--- src/rtl/mdu_pkg.sv ---
// ============================================================================
// mdu_pkg : op codes, FSM encoding and fixed divide results for mdu_unit
// Rev 1.0
// ============================================================================
`default_nettype none

package mdu_pkg;

  typedef enum logic [1:0] {
    S_IDLE = 2'd0,
    S_MUL  = 2'd1,
    S_DIV  = 2'd2,
    S_FIX  = 2'd3
  } mdu_state_e;

  localparam logic [3:0] OP_MULT  = 4'd0;
  localparam logic [3:0] OP_MULTU = 4'd1;
  localparam logic [3:0] OP_DIV   = 4'd2;
  localparam logic [3:0] OP_DIVU  = 4'd3;
  localparam logic [3:0] OP_MTHI  = 4'd4;
  localparam logic [3:0] OP_MTLO  = 4'd5;
  localparam logic [3:0] OP_MADD  = 4'd6;
  localparam logic [3:0] OP_MADDU = 4'd7;
  localparam logic [3:0] OP_MSUB  = 4'd8;
  localparam logic [3:0] OP_MSUBU = 4'd9;

  localparam int unsigned MDU_MAX_W = 64;

  // Divide-by-zero quotient: all ones in the low w bits.
  function automatic logic [MDU_MAX_W-1:0] mdu_all_ones(input int unsigned w);
    return {MDU_MAX_W{1'b1}} >> (MDU_MAX_W - w);
  endfunction

  // Signed-overflow quotient: the most negative w-bit value.
  function automatic logic [MDU_MAX_W-1:0] mdu_most_neg(input int unsigned w);
    return {{(MDU_MAX_W-1){1'b0}}, 1'b1} << (w - 1);
  endfunction

endpackage

`default_nettype wire

--- src/rtl/mdu_if.sv ---
// ============================================================================
// mdu_if : pipeline <-> multiply/divide unit request and result bundle
// Rev 1.0
// ============================================================================
`default_nettype none

interface mdu_if #(
  parameter int unsigned WIDTH = 32
) ();
  logic             start_i;
  logic [3:0]       op_i;
  logic             flush_i;
  logic [WIDTH-1:0] rd1_i;
  logic [WIDTH-1:0] rd2_i;
  logic [WIDTH-1:0] hi_o;
  logic [WIDTH-1:0] lo_o;
  logic             busy_o;
  logic             done_o;

  modport master (
    output start_i, op_i, flush_i, rd1_i, rd2_i,
    input  hi_o, lo_o, busy_o, done_o
  );

  modport slave (
    input  start_i, op_i, flush_i, rd1_i, rd2_i,
    output hi_o, lo_o, busy_o, done_o
  );
endinterface

`default_nettype wire

--- src/rtl/mdu_divider.sv ---
// ============================================================================
// mdu_divider : unsigned restoring divider, one quotient bit per step
// Rev 1.0
// ============================================================================
`default_nettype none

module mdu_divider
  import mdu_pkg::*;
#(
  parameter int unsigned WIDTH = 32
) (
  input  logic             clk_i,
  input  logic             rst_ni,
  input  logic             load_i,
  input  logic             step_i,
  input  logic [WIDTH-1:0] dividend_i,
  input  logic [WIDTH-1:0] divisor_i,
  output logic [WIDTH-1:0] quo_o,
  output logic [WIDTH-1:0] rem_o,
  output logic             valid_o
);

  localparam int unsigned CW = $clog2(WIDTH + 1);

  logic [WIDTH-1:0] quo_q, quo_d, rem_q, rem_d, dvs_q, dvs_d;
  logic [CW-1:0]    cnt_q, cnt_d;
  logic [WIDTH:0]   w_shift;
  logic [WIDTH-1:0] w_diff;
  logic             w_ge;

  // Dividend bits shift out of the quotient register into the remainder.
  assign w_shift = {rem_q, quo_q[WIDTH-1]};
  assign w_ge    = (w_shift >= {1'b0, dvs_q});
  assign w_diff  = w_shift[WIDTH-1:0] - dvs_q;
  assign valid_o = (cnt_q == CW'(WIDTH));
  assign quo_o   = quo_q;
  assign rem_o   = rem_q;

  always_comb begin
    quo_d = quo_q;
    rem_d = rem_q;
    dvs_d = dvs_q;
    cnt_d = cnt_q;
    if (load_i) begin
      quo_d = dividend_i;
      rem_d = '0;
      dvs_d = divisor_i;
      cnt_d = '0;
    end else if (step_i && !valid_o) begin
      quo_d = {quo_q[WIDTH-2:0], w_ge};
      rem_d = w_ge ? w_diff : w_shift[WIDTH-1:0];
      cnt_d = cnt_q + CW'(1);
    end
  end

  always_ff @(posedge clk_i) begin
    if (!rst_ni) begin
      quo_q <= '0;
      rem_q <= '0;
      dvs_q <= '0;
      cnt_q <= '0;
    end else begin
      quo_q <= quo_d;
      rem_q <= rem_d;
      dvs_q <= dvs_d;
      cnt_q <= cnt_d;
    end
  end

endmodule

`default_nettype wire

--- src/rtl/mdu_unit.sv ---
// ============================================================================
// mdu_unit : HI/LO multiply / multiply-accumulate / divide unit for EX stage
// Rev 1.0
// ============================================================================
`default_nettype none

module mdu_unit
  import mdu_pkg::*;
#(
  parameter int unsigned WIDTH    = 32,
  parameter int unsigned MULT_LAT = 5
) (
  input  logic clk_i,
  input  logic rst_ni,
  mdu_if.slave bus
);

  localparam int unsigned CNT_MAX = (MULT_LAT > WIDTH) ? MULT_LAT : WIDTH;
  localparam int unsigned CW      = $clog2(CNT_MAX + 1);
  localparam logic [WIDTH-1:0] c_dz_lo  = WIDTH'(mdu_all_ones(WIDTH));
  localparam logic [WIDTH-1:0] c_ovf_lo = WIDTH'(mdu_most_neg(WIDTH));

  mdu_state_e         state_q, state_d;
  logic [CW-1:0]      cnt_q, cnt_d;
  logic [3:0]         op_q, op_d;
  logic [2*WIDTH-1:0] prod_q, prod_d;
  logic [WIDTH-1:0]   hi_q, hi_d, lo_q, lo_d, rd1_q, rd1_d;
  logic               done_q, done_d, dz_q, dz_d, ovf_q, ovf_d;
  logic               nquo_q, nquo_d, nrem_q, nrem_d;

  logic               w_mul_signed, w_div_signed, w_div_load, w_div_step, w_div_valid;
  logic [2*WIDTH-1:0] w_a, w_b, w_prod;
  logic [WIDTH-1:0]   w_rd1_mag, w_rd2_mag, w_quo, w_rem;

  assign w_mul_signed = (bus.op_i == OP_MULT) || (bus.op_i == OP_MADD) || (bus.op_i == OP_MSUB);
  assign w_div_signed = (bus.op_i == OP_DIV);
  assign w_a    = w_mul_signed ? {{WIDTH{bus.rd1_i[WIDTH-1]}}, bus.rd1_i} : {{WIDTH{1'b0}}, bus.rd1_i};
  assign w_b    = w_mul_signed ? {{WIDTH{bus.rd2_i[WIDTH-1]}}, bus.rd2_i} : {{WIDTH{1'b0}}, bus.rd2_i};
  assign w_prod = w_a * w_b;

  assign w_rd1_mag = (w_div_signed && bus.rd1_i[WIDTH-1]) ? -bus.rd1_i : bus.rd1_i;
  assign w_rd2_mag = (w_div_signed && bus.rd2_i[WIDTH-1]) ? -bus.rd2_i : bus.rd2_i;

  mdu_divider #(.WIDTH(WIDTH)) u_div (
    .clk_i      (clk_i),
    .rst_ni     (rst_ni),
    .load_i     (w_div_load),
    .step_i     (w_div_step),
    .dividend_i (w_rd1_mag),
    .divisor_i  (w_rd2_mag),
    .quo_o      (w_quo),
    .rem_o      (w_rem),
    .valid_o    (w_div_valid)
  );

  always_comb begin
    state_d = state_q;  cnt_d = cnt_q;   op_d  = op_q;   prod_d = prod_q;
    hi_d    = hi_q;     lo_d  = lo_q;    rd1_d = rd1_q;  done_d = 1'b0;
    dz_d    = dz_q;     ovf_d = ovf_q;   nquo_d = nquo_q; nrem_d = nrem_q;
    w_div_load = 1'b0;
    w_div_step = 1'b0;
    unique case (state_q)
      S_IDLE: if (bus.start_i && !bus.flush_i) begin
        op_d  = bus.op_i;
        rd1_d = bus.rd1_i;
        cnt_d = CW'(1);
        case (bus.op_i)
          OP_MULT, OP_MULTU, OP_MADD, OP_MADDU, OP_MSUB, OP_MSUBU: begin
            state_d = S_MUL;
            prod_d  = w_prod;
          end
          OP_DIV, OP_DIVU: begin
            state_d    = S_DIV;
            w_div_load = 1'b1;
            nquo_d = w_div_signed && (bus.rd1_i[WIDTH-1] ^ bus.rd2_i[WIDTH-1]);
            nrem_d = w_div_signed && bus.rd1_i[WIDTH-1];
            dz_d   = (bus.rd2_i == '0);
            ovf_d  = w_div_signed && (bus.rd1_i == c_ovf_lo) && (bus.rd2_i == '1);
          end
          OP_MTHI: begin hi_d = bus.rd1_i; done_d = 1'b1; end
          OP_MTLO: begin lo_d = bus.rd1_i; done_d = 1'b1; end
          default: ;
        endcase
      end
      S_MUL: begin
        if (cnt_q == CW'(MULT_LAT)) begin
          // Accumulate against HI/LO as they stand at completion.
          case (op_q)
            OP_MADD, OP_MADDU: {hi_d, lo_d} = {hi_q, lo_q} + prod_q;
            OP_MSUB, OP_MSUBU: {hi_d, lo_d} = {hi_q, lo_q} - prod_q;
            default:           {hi_d, lo_d} = prod_q;
          endcase
          state_d = S_IDLE;
          done_d  = 1'b1;
        end else begin
          cnt_d = cnt_q + CW'(1);
        end
      end
      S_DIV: begin
        w_div_step = 1'b1;
        if (cnt_q == CW'(WIDTH)) state_d = S_FIX;
        else                     cnt_d   = cnt_q + CW'(1);
      end
      S_FIX: if (w_div_valid) begin
        if (dz_q) begin
          hi_d = rd1_q;
          lo_d = c_dz_lo;
        end else if (ovf_q) begin
          hi_d = '0;
          lo_d = c_ovf_lo;
        end else begin
          hi_d = nrem_q ? -w_rem : w_rem;
          lo_d = nquo_q ? -w_quo : w_quo;
        end
        state_d = S_IDLE;
        done_d  = 1'b1;
      end
    endcase
    if (bus.flush_i && (state_q != S_IDLE)) begin
      state_d    = S_IDLE;
      cnt_d      = '0;
      hi_d       = hi_q;
      lo_d       = lo_q;
      done_d     = 1'b0;
      w_div_step = 1'b0;
    end
  end

  always_ff @(posedge clk_i) begin
    if (!rst_ni) begin
      state_q <= S_IDLE; cnt_q  <= '0;   op_q   <= '0;   prod_q <= '0;
      hi_q    <= '0;     lo_q   <= '0;   rd1_q  <= '0;   done_q <= 1'b0;
      dz_q    <= 1'b0;   ovf_q  <= 1'b0; nquo_q <= 1'b0; nrem_q <= 1'b0;
    end else begin
      state_q <= state_d; cnt_q  <= cnt_d;  op_q   <= op_d;   prod_q <= prod_d;
      hi_q    <= hi_d;    lo_q   <= lo_d;   rd1_q  <= rd1_d;  done_q <= done_d;
      dz_q    <= dz_d;    ovf_q  <= ovf_d;  nquo_q <= nquo_d; nrem_q <= nrem_d;
    end
  end

  assign bus.hi_o   = hi_q;
  assign bus.lo_o   = lo_q;
  assign bus.busy_o = (state_q != S_IDLE);
  assign bus.done_o = done_q;

endmodule

`default_nettype wire

--- src/flat_wrapper.sv ---
// flat-port wrapper written by rule: the top's interface ports become plain ports
module mdu_unit_flat import mdu_pkg::*;
#(
  parameter int unsigned WIDTH    = 32,
  parameter int unsigned MULT_LAT = 5
)
  (clk_i, rst_ni, bus_start_i, bus_op_i, bus_flush_i, bus_rd1_i, bus_rd2_i, bus_hi_o, bus_lo_o, bus_busy_o, bus_done_o);
  mdu_if #(.WIDTH(WIDTH)) bus_i ();
  input  logic clk_i;
  input  logic rst_ni;
  input wire logic [$bits(bus_i.start_i)-1:0] bus_start_i;
  input wire logic [$bits(bus_i.op_i)-1:0] bus_op_i;
  input wire logic [$bits(bus_i.flush_i)-1:0] bus_flush_i;
  input wire logic [$bits(bus_i.rd1_i)-1:0] bus_rd1_i;
  input wire logic [$bits(bus_i.rd2_i)-1:0] bus_rd2_i;
  output wire logic [$bits(bus_i.hi_o)-1:0] bus_hi_o;
  output wire logic [$bits(bus_i.lo_o)-1:0] bus_lo_o;
  output wire logic [$bits(bus_i.busy_o)-1:0] bus_busy_o;
  output wire logic [$bits(bus_i.done_o)-1:0] bus_done_o;
  assign bus_i.start_i = bus_start_i;
  assign bus_i.op_i = bus_op_i;
  assign bus_i.flush_i = bus_flush_i;
  assign bus_i.rd1_i = bus_rd1_i;
  assign bus_i.rd2_i = bus_rd2_i;
  assign bus_hi_o = bus_i.hi_o;
  assign bus_lo_o = bus_i.lo_o;
  assign bus_busy_o = bus_i.busy_o;
  assign bus_done_o = bus_i.done_o;
  mdu_unit #(.WIDTH(WIDTH), .MULT_LAT(MULT_LAT)) u_core (.clk_i(clk_i), .rst_ni(rst_ni), .bus(bus_i));
endmodule
--- config.mk ---
export PLATFORM = asap7
export DESIGN_NAME = mdu_unit_flat
export DESIGN_NICKNAME = d
export VERILOG_FILES = /design/src/rtl/mdu_pkg.sv /design/src/rtl/mdu_if.sv /design/src/rtl/mdu_divider.sv /design/src/rtl/mdu_unit.sv /design/src/flat_wrapper.sv
export SDC_FILE = /design/constraint.sdc
export NUM_CORES = 2
export LEC_CHECK = 0
export ABC_AREA = 1
export BUFFER_PORTS_ARGS = -buffer_cell BUFx4_ASAP7_75t_R
export CAP_MARGIN = 0
export CORE_AREA = 1 1 44.4 44.6
export CORNER = BC
export CTS_CLUSTER_DIAMETER = 20
export DETAILED_ROUTE_END_ITERATION = 8
export DIE_AREA = 0 0 45.4 45.6
export PLACE_DENSITY_LB_ADDON = 0.2
export SKIP_CTS_REPAIR_TIMING = 1
export SLEW_MARGIN = 20
export SYNTH_ARGS = -nofsm -noshare
export SYNTH_HDL_FRONTEND = slang
export SYNTH_HIERARCHICAL = 1
export SYNTH_MINIMUM_KEEP_SIZE = 0
export SYNTH_SLANG_ARGS = --single-unit
--- constraint.sdc ---
# times in ps, capacitances in fF
create_clock -name clk_i -period 970 [get_ports clk_i]
set_input_delay 145.5 -clock clk_i [delete_from_list [all_inputs] [get_ports clk_i]]
set_output_delay 145.5 -clock clk_i [all_outputs]
set_load 2 [all_outputs]
==> results.py <==
metrics = {
    "status": {
        "status": "finished, final reports clean",
    },
    "floorplanning": {
        "dieArea_um2": 2070,
        "core_area_um2": 1880,
        "die_y_um": 45.6,
        "die_x_um": 45.4,
        "initial_core_util": 0.585,
        "num_io_pins": 138,
        "rows": 161,
    },
    "synthesis": {
        "ys_ff_latch": 278,
        "seq_area_frac_synth": 0.0735,
        "ys_types": 47,
        "syn_area_um2": 1100,
        "synth_nets": 11769,
        "synth_cells": 10472,
        "async_flop_share": 0,
        "ys.flop_type": "DFFHQNx1",
        "yosys_warnings": 34,
        "avgSynthCellArea_um2": 0.105,
    },
    "global_routing": {
        "grt_max_degree": 130,
        "grtUsageTotal": 0.181,
        "grt_overflow": 0,
        "grt_pass1_vias": 79178,
        "grt_pass1_wl_mm": 46.4,
    },
    "cells_and_area": {
        "mostFrequentLayoutCells": "INVx1 (2,828), AND2x2 (1,329), FAx1 (1,225)",
        "syn2layout_area_growth_pct": 6.86,
        "drive_gt1_frac": 0.344,
        "diodes": 0,
        "regArea_um2": 81.1,
        "final_common_cell": "INVx1",
        "multi_input_area_um2": 862,
        "fin_nets": 12240,
        "nFillCells": 10440,
    },
    "timing": {
        "finalSetupViolCount": 0,
        "skew_ps": 6.37,
        "finalHoldViolations": 0,
        "fmax_mhz": 1050,
        "worst_slack_ps": 21.1,
        "worst_slew_pin_slew_ps": 247,
        "fin_crit_sh": 0.978,
        "min_period_ps": 949,
        "slew_viol_final": 0,
        "max_slew_margin": 0.228,
    },
    "detailed_routing": {
        "drt-initial-drc-count": 1869,
        "wl_per_cell_um": 2.76,
        "routed-wl-m4_mm": 4.58,
        "remaining_drc_errors": 0,
        "wl_m3_mm": 15.9,
        "antenna_left": 0,
        "vias_per_cell": 7.43,
        "wl_m2_mm": 9.53,
        "via_count": 84415,
        "top_layer_used": "M7",
        "firstDrtPassIters": 6,
        "wirelength_mm": 31.4,
    },
    "setup_path": {
        "rr_startpoint": "u_core/u_div/rem_o[0]",
        "slowest_stage": "FAx1",
        "cp_slowest_stage_delay_ps": 49,
        "required_ps": 1021,
        "cp_max_fo": 6,
        "critPathArrivalTime_ps": 999,
        "crit_path_start_kind": "primary input",
        "crit_buf_inv": 12,
        "r2r_setup_slack_ps": 415,
        "cpLargestDelayFamily": "adder cells",
        "crit_path_end_kind": "flop",
        "critPathKind": "in2reg",
        "regToRegEndpoint": "u_core/bus.hi_o[31]",
        "reg2regPathDepth": 23,
        "cp_common_cell": "FAx1",
    },
    "placed_design": {
        "place_congestion": 0.688,
        "io_buffer_count": 137,
        "dp_slack_ps": -65.4,
        "hpwlAfterDp_mm": 27.0,
    },
    "job": {
        "maxCapViolCount": 0,
    },
    "clock_network": {
        "tritoncts": "built",
        "ctsRootBufferMaster": "BUFx16f",
        "worstSkewPairLatency_ps": 63,
        "htree_levels": 1,
        "cts.sinks": 278,
        "cts.clk_slew.worst_paths_ps": 14,
        "numCtsBuffers": 16,
        "ctsLongestPathBuffers": 3,
    },
    "hold_path": {
        "whs_path_depth": 1,
        "min_from": "u_core/rd1_q[31]",
        "hold_end": "u_core/rd1_q[31]",
        "hold_class": "reg2reg",
    },
}
## metrics by stage
stage	instance area, um^2	hold slack, ps	instances	TNS, ps	util
6_report	1180	36.0	11356	0	0.625
5_1_grt	1180	37.2	11356	-3.03	0.625
4_1_cts	1170	35.8	11331	0	0.623
3_5_place_dp	1170	35.5	11303	-1063	0.618
3_3_place_gp	1170	35.2	11303	-888	0.618
2_1_floorplan	1100	34.0	10472	-818	-
## synthesized netlist by cell type, types with 16 or more instances
master,number,area share
AND2x2,1342,0.11
AND3x1,134,0.011
AO21x1,592,0.047
AO221x1,30,0.0040
AO22x1,70,0.0083
AO32x1,40,0.0042
AOI21x1,370,0.039
AOI221x1,43,0.0080
AOI22x1,31,0.0041
BUFx2,434,0.029
BUFx3,27,0.0021
DFFHQNx1,278,0.074
FAx1,1225,0.23
INVx1,2844,0.11
INVx2,19,0.0010
MAJx2,89,0.011
NAND2x1,525,0.042
NAND3x1,22,0.0032
NOR2x1,649,0.051
NOR3x1,30,0.0044
OA211x2,46,0.0049
OA21x2,286,0.026
OAI21x1,268,0.028
OR2x2,16,0.0013
XNOR2x2,164,0.024
XOR2x2,787,0.11
## worst max path at each step
stage / slack (ps) / cells after the start / from / endpoint
6_report: 21 / 40 / bus_op_i[1] / u_core/prod_q[56]
5_1_grt: -1 / 40 / bus_op_i[3] / u_core/prod_q[57]
4_1_cts: 3 / 39 / bus_op_i[2] / u_core/prod_q[55]
3_5_place_dp: -65 / 38 / bus_op_i[2] / u_core/prod_q[47]
3_3_place_gp: -62 / 38 / bus_op_i[2] / u_core/prod_q[47]
2_1_floorplan: -75 / 39 / bus_op_i[3] / u_core/prod_q[57]
## registers in the layout, summed over array words and instances (netlist names)
signal / flops
u_core/ovf_q: 1
u_core/u_div/dvs_q: 32
u_core/u_div/cnt_q: 6
u_core/nquo_q: 1
u_core/state_q: 2
u_core/nrem_q: 1
u_core/rd1_q: 32
u_core/dz_q: 1
u_core/bus.hi_o: 32
u_core/prod_q: 64
u_core/op_q: 3
u_core/cnt_q: 6
u_core/u_div/rem_o: 32
u_core/u_div/quo_o: 32
u_core/bus.lo_o: 32
u_core/bus.done_o: 1
## logic make-up (layout without fill, tap and decap cells)
logic type,count (synthesis),after routing,synth area share
buffers and inverters,3337,3818,0.146
AND/OR/NAND/NOR,2787,2787,0.226
AO/OA/AOI/OAI,1798,1798,0.177
adder cells (fa/ha/maj),1314,1314,0.237
XOR/XNOR,958,958,0.139
flip-flops,278,278,0.0735
## metal layers
layer | vias to the layer above | global-route usage
M1 | 29143 | -
M2 | 47914 | 0.396
M3 | 6682 | 0.383
M4 | 658 | 0.0516
M5 | 16 | 0.0484
M6 | 2 | 0
M7 | - | 0.000715
## layout make-up
type	count	share of cell area
clock buffers	23	0.00718
clock inverters	5	0.000755
inverters	2868	0.107
multi-input cells	6857	0.732
flip-flops and latches	278	0.0688
well taps	403	0.00997
repair buffers	922	0.0744
Power is left out: the tool's default activity adds up to more than one toggle a clock period on the data nets, which glitch-free logic cannot reach.
